==> config.mk <==
export PLATFORM = ihp-sg13g2
export DESIGN_NAME = sec32_check_gen
export DESIGN_NICKNAME = d
export VERILOG_FILES = /design/src/rtl/sec32_check_gen.sv
export SDC_FILE = /design/constraint.sdc
export NUM_CORES = 1
export LEC_CHECK = 0
export BUFFER_PORTS_ARGS = -buffer_cell sg13g2_buf_4
export CAP_MARGIN = 10
export CORE_ASPECT_RATIO = 0.5
export CORE_MARGIN = 25
export CORE_UTILIZATION = 49
export CTS_CLUSTER_SIZE = 4
export DETAILED_ROUTE_END_ITERATION = 16
export PLACE_DENSITY = 0.71
export SYNTH_ARGS = -nofsm -noshare
export SYNTH_HDL_FRONTEND = slang
export SYNTH_SLANG_ARGS = --single-unit
==> constraint.sdc <==
create_clock -name clk -period 1.4 [get_ports clk]
set_clock_uncertainty 0.05 [all_clocks]
set_input_delay 0.28 -clock clk [delete_from_list [all_inputs] [get_ports clk]]
set_output_delay 0.28 -clock clk [all_outputs]
set_load 0.01 [all_outputs]
==> src/rtl/sec32_check_gen.sv <==
// Two-stage check-bit generator for the 32-bit SEC datapath, with single-bit
// error injection and a count of completed output handshakes.
module sec32_check_gen #(
  parameter int INJ_EN = 1
) (
  input  logic        clk,
  input  logic        rst_n,
  input  logic        in_valid,
  output logic        in_ready,
  input  logic [31:0] in_data,
  input  logic        cfg_check_en,
  output logic        out_valid,
  input  logic        out_ready,
  output logic [31:0] out_data,
  output logic [7:0]  out_check,
  output logic        out_check_en,
  input  logic        inj_arm,
  input  logic [5:0]  inj_pos,
  output logic        inj_busy,
  output logic [15:0] word_cnt
);

  localparam int DATA_W = 32;
  localparam int CHK_W  = 8;
  localparam logic INJ_ON = (INJ_EN != 0);

  localparam logic [0:0] ST_IDLE  = 1'b0;
  localparam logic [0:0] ST_ARMED = 1'b1;

  function automatic logic [CHK_W-1:0] check_bits(input logic [DATA_W-1:0] d);
    logic [CHK_W-1:0] c;
    c[0] = ^(d & 32'h00FF_1111);
    c[1] = ^(d & 32'hFF00_2222);
    c[2] = ^(d & 32'h0F0F_4444);
    c[3] = ^(d & 32'hF0F0_8888);
    c[4] = ^(d & 32'h1111_00FF);
    c[5] = ^(d & 32'h2222_FF00);
    c[6] = ^(d & 32'h4444_0F0F);
    c[7] = ^(d & 32'h8888_F0F0);
    return c;
  endfunction

  logic                    vld_p1;
  logic [DATA_W-1:0]       data_p1;
  logic                    en_p1;
  logic                    vld_p2;
  logic [DATA_W-1:0]       data_p2;
  logic [CHK_W-1:0]        chk_p2;
  logic                    en_p2;

  logic                    adv_p1;
  logic                    adv_p2;
  logic                    move_p1;

  logic [0:0]              inj_state;
  logic [5:0]              inj_pos_q;
  logic                    flip_hit;
  logic [DATA_W+CHK_W-1:0] flip_vec;

  logic [15:0]             cnt;

  assign adv_p2   = !vld_p2 | out_ready;
  assign adv_p1   = !vld_p1 | adv_p2;
  assign move_p1  = vld_p1 & adv_p2;
  assign in_ready = adv_p1;

  // The flip lands on the word leaving S1 while armed; an arm arriving on the
  // same edge only affects the following word because the state is registered.
  assign flip_hit = INJ_ON && (inj_state == ST_ARMED) && move_p1;
  assign flip_vec = flip_hit ? ((DATA_W+CHK_W)'(1) << inj_pos_q) : '0;

  // ---- stage 1: capture input word and enable ----
  always_ff @(posedge clk or negedge rst_n) begin
    if (!rst_n) begin
      vld_p1 <= 1'b0;
    end else if (adv_p1) begin
      vld_p1 <= in_valid;
    end
  end

  always_ff @(posedge clk) begin
    if (adv_p1 && in_valid) begin
      data_p1 <= in_data;
      en_p1   <= cfg_check_en;
    end
  end

  // ---- stage 2: check generation, then optional single-bit flip ----
  always_ff @(posedge clk or negedge rst_n) begin
    if (!rst_n) begin
      vld_p2  <= 1'b0;
      data_p2 <= '0;
      chk_p2  <= '0;
      en_p2   <= 1'b0;
    end else if (adv_p2) begin
      vld_p2 <= vld_p1;
      if (vld_p1) begin
        data_p2 <= data_p1 ^ flip_vec[DATA_W-1:0];
        chk_p2  <= check_bits(data_p1) ^ flip_vec[DATA_W+CHK_W-1:DATA_W];
        en_p2   <= en_p1;
      end
    end
  end

  always_ff @(posedge clk or negedge rst_n) begin
    if (!rst_n) begin
      inj_state <= ST_IDLE;
      inj_pos_q <= '0;
    end else begin
      case (inj_state)
        ST_IDLE: begin
          if (INJ_ON && inj_arm && (inj_pos <= 6'd39)) begin
            inj_state <= ST_ARMED;
            inj_pos_q <= inj_pos;
          end
        end
        ST_ARMED: begin
          if (move_p1) inj_state <= ST_IDLE;
        end
        default: inj_state <= ST_IDLE;
      endcase
    end
  end

  always_ff @(posedge clk or negedge rst_n) begin
    if (!rst_n) begin
      cnt <= '0;
    end else if (vld_p2 && out_ready) begin
      cnt <= cnt + 16'd1;
    end
  end

  assign out_valid    = vld_p2;
  assign out_data     = data_p2;
  assign out_check    = chk_p2;
  assign out_check_en = en_p2;
  assign inj_busy     = (inj_state == ST_ARMED);
  assign word_cnt     = cnt;

endmodule

==> flow_metrics.py, run 1 <==
metrics = {
    "hold_path": {
        "min_path_type": "input pin to register",
        "hold_path_depth": 2,
        "hp-start": "in_valid",
        "whs_endpoint": "vld_p1",
    },
    "clocking": {
        "cts_hold_buf": 0,
        "cts_tree": "built",
        "cts_made_buffers": 17,
        "cts_sinks": 99,
        "worstSkewPairLatency_ps": 290,
        "cts_setup_buffers": 0,
        "cts_root_buffer": "buf_8",
        "cts_resized": 0,
        "cts_max_path_buffers": 2,
        "h-tree-depth": 4,
        "clk_pin_slew_ps": 30,
    },
    "power": {
        "p_sw_uw": 2328,
        "p_leak_uw": 0.4349,
        "finalPower_uw": 9979,
        "power_density_mw_per_mm2": 847.3,
        "ir_worst_vdd_mv": 16.95,
        "p_int_uw": 7651,
        "p_clk_share_pct": 25.9,
        "seqPwrFrac_pct": 49.9,
        "combPwrFrac_pct": 24.2,
        "switching_share_pct": 23.33,
    },
    "sta": {
        "setup_violations": 0,
        "fin_crit_sh_pct": 92.60,
        "slew_headroom_pct": 83.14,
        "post-route-min-period_ps": 1296,
        "rsz0062_at_grt": "no",
        "hold_violations": 0,
        "drv_fanout": 1,
        "timing.hold.ws_ps": 109.6,
        "tns_ps": 0,
        "finalMaxSlewViolations": 0,
        "tightestPinTransition_ps": 422.8,
        "timing.fmax_mhz": 771.4,
    },
    "placement": {
        "port_buffers": 103,
        "globalplace.congestion": 0.5187,
        "dp_hpwl_um": 14800,
    },
    "floorplan": {
        "rows": 24,
        "core_mm2": 0.01729,
        "ios": 104,
        "dieHeight_um": 145.6,
        "die_x_um": 241.3,
        "tap_cells": 0,
        "initial_core_util_pct": 51.85,
        "die_area_mm2": 0.03514,
    },
    "final_layout": {
        "fin_nets": 687,
        "final_cell_mix": "xnor2_1, buf_4, dfrbpq_1, nand2_1, o21ai_1",
        "area_delta_synth_final_pct": 31.40,
        "final_common_cell": "xnor2_1",
        "drive_gt1_share_pct": 20.34,
        "antenna_cells": 0,
    },
    "setup_path": {
        "start_kind": "register",
        "rrSetupSlack_ps": 100,
        "crit_top_cell": "buf_1",
        "critPathRequiredTime_ps": 1510,
        "path_cells": "nand2b_1 > nand2_1 > buf_1 > buf_1 > buf_1 > nand2_1 > o21ai_1",
        "crit_arrival_ps": 1400,
        "worstReg2RegEnd": "out_data[21]",
        "slowest_delay_ps": 260,
        "crit_type": "register to register",
        "r2r_cells": 7,
        "r2r_start": "out_valid",
        "endpoint_kind": "register",
        "cpMaxStageDelayCell": "dfrbpq_1",
        "cp-startpoint": "out_valid",
        "worst-path-max-fanout": 8,
    },
    "logic_synthesis": {
        "synth_top_area_share_pct": 54.11,
        "synth_comb_area_leader": "XOR/XNOR gates",
        "synth_compound_area_share_pct": 4.352,
        "synth.area.top_cells": "dfrbpq_1, xnor2_1, mux2_1",
        "synth_area_mm2": 0.008963,
        "muxShareOfSynthArea_pct": 7.895,
        "yosysUniqueCellTypes": 23,
        "synth_cells": 460,
        "yosys.area.top_type": "dfrbpq_1",
        "synth-xor-area-share_pct": 19.43,
        "synth-simple-area-share_pct": 12.47,
        "synth_seq_cells": 99,
        "ys.warnings.count": 1,
        "ys_dominant_reg_cell": "dfrbpq_1",
        "avgSynthCellArea_um2": 19.49,
        "ys_seq_area_share_pct": 54.11,
    },
    "outcome": {
        "outcome": "finished with violations",
        "violations": "max-fanout violations",
    },
    "drt": {
        "wl_metal2_um": 9213,
        "wl_metal3_um": 8324,
        "wire_per_inst_um": 27.32,
        "num_vias": 3547,
        "final_antenna_net_count": 0,
        "vias_per_cell": 5.424,
        "drc": 0,
        "drt_iter0_markers": 148,
        "first_pass_iters": 4,
        "drt-total-wl_um": 17870,
        "dr_wl_metal4_um": 291,
    },
    "global_routing": {
        "grt_pass1_wl_um": 27450,
        "grt_pass1_vias": 3860,
        "overflow": 0,
        "antenna_found_initial": 0,
        "grt_max_degree": 17,
        "grt.total_usage_pct": 6.929,
    },
    "run": {
        "drv_cap": 0,
    },
}
[cell type report]
type | instances | area [µm²]
clock buffer | 17 | 749.3
clock inverter | 13 | 70.76
fill | 820 | 5510
inverter | 2 | 10.89
multi-input combinational | 339 | 3957
sequential | 99 | 4850
tie | 33 | 239.5
timing repair buffer | 151 | 1900
[power by group through the flow]
stage | clock, µW | sequential (µW) | combinational, µW
final | 2590 | 4980 | 2420
after global placement | 0 | 5010 | 2420
after CTS | 2630 | 4980 | 2450
after global routing | 2750 | 5050 | 2650
after floorplan | 0 | 4970 | 1410
after detailed placement | 0 | 5010 | 2440
[cells in the mapped netlist (4+ instances only)]
cell type / number
nand2b_1: 6
nor2_1: 33
dfrbpq_1: 99
mux2_1: 39
nor3_1: 4
nor2b_1: 14
xnor2_1: 109
xor2_1: 11
nand2_1: 60
o21ai_1: 41
buf_1: 19
nand3_1: 10
[stage by stage]
| stage | setup WS (ps) | utilization (%) | cell area, µm² | instances |
|---|---|---|---|---|
| after global placement | 101.9 | 63.38 | 10960 | 624 |
| after detailed placement | 50.03 | 63.38 | 10960 | 624 |
| after CTS | 122.2 | 68.13 | 11780 | 654 |
| after global routing | 14.82 | 68.13 | 11780 | 654 |
| final | 103.6 | 68.13 | 11780 | 654 |
| after floorplan | 115.3 | - | 9195 | 492 |
[metal layers]
metal / share of wire, % / up-vias / global-route usage, %
Metal5: 0.22 / - / 0
Metal4: 1.6 / 8 / 0
Metal3: 47 / 58 / 12.06
Metal2: 52 / 1556 / 16.03
Metal1: - / 1925 / -
[worst max-delay path: cells and delay by family, from the launching register on]
| kind | cells | cell delay (ps) |
|---|---|---|
| AO/OA/AOI/OAI | 1 | 60 |
| flip-flops | 1 | 260 |
| buffers and inverters | 3 | 520 |
| AND/OR/NAND/NOR | 3 | 280 |
[cell families after synthesis]
group / Yosys count
AOI/OAI and AO/OA: 43
other: 1
and+or+nand+nor: 137
xor gates and xnor gates: 120
DFF: 99
buffers and inverters: 21
muxes: 39
[sequential cells by signal (all words and copies together), names as in the netlist]
| name | count |
|---|---|
| out_valid | 1 |
| inj_busy | 1 |
| data_p1 | 32 |
| inj_pos_q | 6 |
| out_check_en | 1 |
| vld_p1 | 1 |
| word_cnt | 16 |
| en_p1 | 1 |
| out_data | 32 |
| out_check | 8 |
[how the worst max path moves through the flow]
stage                   endpoint  cells after the start  slack (ps)
global placement    out_data[20]                      8         100
global route        out_data[21]                      7          10
finish              out_data[21]                      7         100
floorplan           word_cnt[15]                      6         120
CTS                 out_data[30]                      7         120
detailed placement  out_data[20]                      8          50
Power figures use the tool's default switching activity.
==> run 2: changes to the inputs <==
==> constraint.sdc (replaced) <==
create_clock -name clk -period 1.25 [get_ports clk]
set_clock_uncertainty 0.05 [all_clocks]
set_input_delay 0.25 -clock clk [delete_from_list [all_inputs] [get_ports clk]]
set_output_delay 0.25 -clock clk [all_outputs]
set_load 0.01 [all_outputs]
==> flow_metrics.py, run 2 (synthesis results as in run 1) <==
metrics = {
    "power": {
        "p_clk_share_pct": 25.8,
        "power_density_mw_per_mm2": 936.3,
        "p_int_uw": 8674,
        "p_sw_uw": 2665,
        "seqPwrFrac_pct": 49.1,
        "combPwrFrac_pct": 25.1,
        "switching_share_pct": 23.51,
        "ir_worst_vdd_mv": 10.11,
        "p_leak_uw": 0.4213,
    },
    "setup_path": {
        "start_kind": "register",
        "crit_type": "register to register",
        "critPathRequiredTime_ps": 1370,
        "worst-path-max-fanout": 4,
        "rrSetupSlack_ps": 30,
        "crit_arrival_ps": 1340,
        "endpoint_kind": "register",
        "r2r_cells": 6,
        "cp-startpoint": "inj_busy",
        "r2r_start": "inj_busy",
    },
    "hold_path": {
        "min_path_type": "input pin to register",
        "hold_path_depth": 2,
        "hp-start": "in_valid",
    },
    "sta": {
        "finalMaxSlewViolations": 0,
        "timing.fmax_mhz": 819.7,
        "slew_headroom_pct": 84.61,
        "hold_violations": 0,
        "fin_crit_sh_pct": 97.60,
        "setup_violations": 0,
        "tightestPinTransition_ps": 385.8,
        "drv_fanout": 1,
        "rsz0062_at_grt": "yes",
        "postLayoutSetupSlackWorst_ps": 29.99,
        "timing.hold.ws_ps": 68.53,
        "post-route-min-period_ps": 1220,
    },
    "global_routing": {
        "grt_max_degree": 17,
        "overflow": 0,
        "grt_use_metal2_pct": 16.66,
        "grt_pass1_vias": 3963,
        "metal4_usage_pct": 0,
        "top_usage_layer": "Metal2",
        "grt.total_usage_pct": 7.112,
        "metal3_usage_pct": 12.22,
        "grt_pass1_wl_um": 28000,
        "antenna_found_initial": 0,
    },
    "run": {
        "drv_cap": 0,
    },
    "final_layout": {
        "fin_nets": 714,
        "final_common_cell": "xnor2_1",
        "antenna_cells": 0,
        "area_delta_synth_final_pct": 35.12,
        "final_cell_mix": "xnor2_1, buf_4, dfrbpq_1, nand2_1, buf_1",
        "fin_cells": 681,
        "drive_gt1_share_pct": 23.05,
    },
    "clocking": {
        "cts_root_buffer": "buf_8",
        "h-tree-depth": 4,
        "clk_pin_slew_ps": 30,
        "cts_max_path_buffers": 2,
        "cts_tree": "built",
        "worstSkewPairLatency_ps": 300,
        "cts_made_buffers": 17,
        "cts_sinks": 99,
    },
    "drt": {
        "wl_metal2_um": 9905,
        "first_pass_iters": 4,
        "final_antenna_net_count": 0,
        "wire_per_inst_um": 27.28,
        "wl_metal3_um": 8537,
        "dr_wl_metal4_um": 137,
        "drt_iter0_markers": 167,
        "num_vias": 3574,
        "drt-total-wl_um": 18580,
        "drc": 0,
        "vias_per_cell": 5.248,
    },
    "floorplan": {
        "ios": 104,
        "tap_cells": 0,
        "initial_core_util_pct": 51.85,
        "dieHeight_um": 145.6,
        "rows": 24,
        "die_x_um": 241.3,
        "die_area_mm2": 0.03514,
        "core_mm2": 0.01729,
    },
    "placement": {
        "globalplace.congestion": 0.5160,
        "port_buffers": 103,
        "dpl.cell_count": 637,
        "dp_hpwl_um": 14880,
        "place_ws_ps": -32.36,
    },
    "outcome": {
        "violations": "max-fanout violations",
        "outcome": "finished with violations",
    },
}
==> run 2: cell types whose count changed in the layout (fill, tap and decap cells not counted), moves of 2 or more <==
cell / before / now
nor3_1: 4 / 2
buf_8: 3 / 9
dfrbpq_1: 99 / 88
buf_2: 5 / 9
nor3_2: 1 / 3
dfrbpq_2: 0 / 11
buf_1: 39 / 58
buf_4: 105 / 103
==> run 2: path summary, 6_finish.rpt <==
check | end
worst max-delay path | out_data[10]
worst min-delay path | vld_p1
worst max register to register | out_data[10]
worst min register to register | word_cnt[15]
max in group asynchronous | out_data[6]
min in group asynchronous | out_data[16]
==> run 2: layout make-up <==
cell class	count	area, µm²
fillers	786	5176
flip-flops and latches	99	4870
multi-input cells	339	3984
repair buffers	178	2186
clock buffers	17	749.3
tie cells	33	239.5
clock inverters	13	70.76
inverters	2	10.89
==> run 2: power groups by stage <==
stage	combinational, µW	clock [µW]	sequential, µW
finish	2850	2920	5570
global route	3130	3090	5640
CTS	2820	2970	5560
detailed placement	2810	0	5580
global placement	2780	0	5580
floorplan	1580	0	5560
==> run 2: repair_timing <==
item / in CTS / in global routing
hold buffers: 0 / 0
hold endpoints to repair: 0 / 0
setup endpoints to repair: 0 / 16
setup buffers: 0 / 14
gates resized for setup: 0 / 18
==> run 2: stage by stage <==
stage	TNS, ps	power (µW)	utilization [%]	instance area (µm²)
after floorplan	0	7140	-	9197
after global placement	0	8363	64.33	11120
after detailed placement	-137.3	8397	64.33	11120
after CTS	0	11350	69.07	11940
after global routing	-70.28	11860	70.06	12110
final	0	11340	70.06	12110
==> run 2: worst max-delay path, stage by stage, from the launching register on <==
cell,delay (ps)
dfrbpq_1,180
nor2b_2,150
nor2b_2,170
nand3_1,150
nor3_1,170
xnor2_1,160
o21ai_1,80
==> run 2: metal layers <==
| metal | vias to the layer above | part of all wire [%] |
|---|---|---|
| Metal1 | 1976 | - |
| Metal2 | 1575 | 53 |
| Metal3 | 23 | 46 |
| Metal4 | 0 | 0.74 |
| Metal5 | - | 0 |
==> run 3: changes to the inputs <==
--- a/config.mk
+++ b/config.mk
@@ -9,10 +9,10 @@
 export CAP_MARGIN = 10
 export CORE_ASPECT_RATIO = 0.5
 export CORE_MARGIN = 25
-export CORE_UTILIZATION = 49
+export CORE_UTILIZATION = 56
 export CTS_CLUSTER_SIZE = 4
 export DETAILED_ROUTE_END_ITERATION = 16
-export PLACE_DENSITY = 0.71
+export PLACE_DENSITY = 0.8
 export SYNTH_ARGS = -nofsm -noshare
 export SYNTH_HDL_FRONTEND = slang
 export SYNTH_SLANG_ARGS = --single-unit
==> flow_metrics.py, run 3 (synthesis results as in run 1) <==
metrics = {
    "outcome": {
        "outcome": "finished with violations",
        "violations": "max-fanout violations",
    },
    "drt": {
        "final_antenna_net_count": 0,
        "vias_per_cell": 5.426,
        "num_vias": 3684,
        "wire_per_inst_um": 27.90,
        "drt-total-wl_um": 18950,
        "drt_iter0_markers": 205,
        "drc": 0,
        "first_pass_iters": 4,
    },
    "sta": {
        "slew_headroom_pct": 84.01,
        "finalMaxSlewViolations": 0,
        "timing.fmax_mhz": 824.9,
        "postLayoutSetupSlackWorst_ps": 37.77,
        "tightestPinTransition_ps": 401.0,
        "tns_ps": 0,
        "drv_fanout": 1,
        "post-route-min-period_ps": 1212,
        "timing.hold.ws_ps": 71.53,
        "setup_violations": 0,
        "fin_crit_sh_pct": 96.98,
        "hold_violations": 0,
    },
    "clocking": {
        "cts_made_buffers": 17,
        "cts_root_buffer": "buf_8",
        "clk_pin_slew_ps": 30,
        "cts_tree": "built",
        "worstSkewPairLatency_ps": 300,
        "cts_sinks": 99,
        "h-tree-depth": 4,
        "cts_max_path_buffers": 2,
        "cts_hold_buf": 0,
    },
    "power": {
        "finalPower_uw": 11380,
        "p_leak_uw": 0.3195,
        "p_int_uw": 8679,
        "p_clk_share_pct": 25.6,
        "combPwrFrac_pct": 25.5,
        "power_density_mw_per_mm2": 938.4,
        "seqPwrFrac_pct": 48.9,
        "ir_worst_vdd_mv": 14.45,
        "switching_share_pct": 23.74,
        "p_sw_uw": 2702,
    },
    "run": {
        "drv_cap": 0,
    },
    "setup_path": {
        "start_kind": "register",
        "worst-path-max-fanout": 4,
        "crit_arrival_ps": 1330,
        "endpoint_kind": "register",
        "critPathRequiredTime_ps": 1360,
        "crit_type": "register to register",
    },
    "placement": {
        "dp_hpwl_um": 15320,
        "globalplace.congestion": 0.5381,
        "place_ws_ps": -215.7,
        "placed_cell_area_mm2": 0.01123,
        "port_buffers": 103,
    },
    "global_routing": {
        "grt_max_degree": 17,
        "grt_use_metal2_pct": 19.38,
        "metal4_usage_pct": 0,
        "overflow": 0,
        "top_usage_layer": "Metal2",
        "grt_pass1_wl_um": 28720,
        "antenna_found_initial": 0,
        "grt.total_usage_pct": 8.039,
        "metal3_usage_pct": 13.38,
        "grt_pass1_vias": 4018,
    },
    "final_layout": {
        "drive_gt1_share_pct": 23.71,
        "seq_area_mm2": 0.004864,
        "fin_nets": 712,
        "multi_input_area_mm2": 0.003964,
        "final_common_cell": "xnor2_1",
        "final_cell_mix": "xnor2_1, buf_4, dfrbpq_1, nand2_1, buf_1",
        "fillers": 611,
        "area_delta_synth_final_pct": 35.32,
        "final_area_mm2": 0.01213,
        "antenna_cells": 0,
    },
    "floorplan": {
        "rows": 23,
        "tap_cells": 0,
        "initial_core_util_pct": 57.89,
        "die_x_um": 228.9,
        "ios": 104,
        "core_mm2": 0.01548,
        "die_area_mm2": 0.03192,
        "dieHeight_um": 139.5,
    },
    "hold_path": {
        "min_path_type": "input pin to register",
    },
}
[run 3: timing repair]
| action | 4_1_cts | 5_1_grt |
|---|---|---|
| resized for setup | 4 | 17 |
| endpoints found under the setup margin | 17 | 22 |
| pin swaps | 0 | 6 |
| cloned | 0 | 0 |
| setup buffers | 0 | 4 |
[run 3: metrics by stage]
step / util (%) / instances
3_5_place_dp: 72.57 / 646
4_1_cts: 77.91 / 676
5_1_grt: 78.34 / 679
6_report: 78.34 / 679
2_1_floorplan: - / 492
3_3_place_gp: 72.47 / 644
[run 3: critical path, cell delays in order, from the launching register on]
cell and delay [ps]:
dfrbpq_1 240, xnor2_1 130, xnor2_1 210, xnor2_1 130
xnor2_1 120, xnor2_1 110, o21ai_1 100
[run 3: final timing paths]
check | endpoint | slack, ps | cells past startpoint | startpoint
worst max register to register | out_check[0] | 40 | 6 | data_p1[17]
worst max-delay path | out_check[0] | 40 | 6 | data_p1[17]
min in group asynchronous | inj_pos_q[5] | 120 | 1 | rst_n
max in group asynchronous | out_data[12] | 660 | 3 | rst_n
worst min-delay path | vld_p1 | 70 | 2 | in_valid
worst min register to register | out_check[3] | 240 | 2 | out_check[3]
[run 3: power groups by stage]
| stage | Clock (µW) | Combinational, µW | Sequential (µW) |
|---|---|---|---|
| after floorplan | 0 | 1580 | 5560 |
| after global placement | 0 | 2790 | 5570 |
| after detailed placement | 0 | 2860 | 5590 |
| after CTS | 2950 | 2870 | 5560 |
| after global routing | 3080 | 3130 | 5630 |
| final | 2920 | 2900 | 5560 |
[run 3: per-layer routing]
metal | wire, µm | up-vias
Metal1 | - | 1971
Metal2 | 10190 | 1663
Metal3 | 8490 | 50
Metal4 | 267 | 0
Metal5 | 0 | -
[run 3: final cells by class]
| class | count | area share [%] |
|---|---|---|
| tie cells | 33 | 1.975 |
| multi-input cells | 339 | 32.68 |
| inverters | 2 | 0.08975 |
| clock inverters | 13 | 0.5834 |
| repair buffers | 176 | 18.38 |
| flip-flops and latches | 99 | 40.10 |
| clock buffers | 17 | 6.178 |
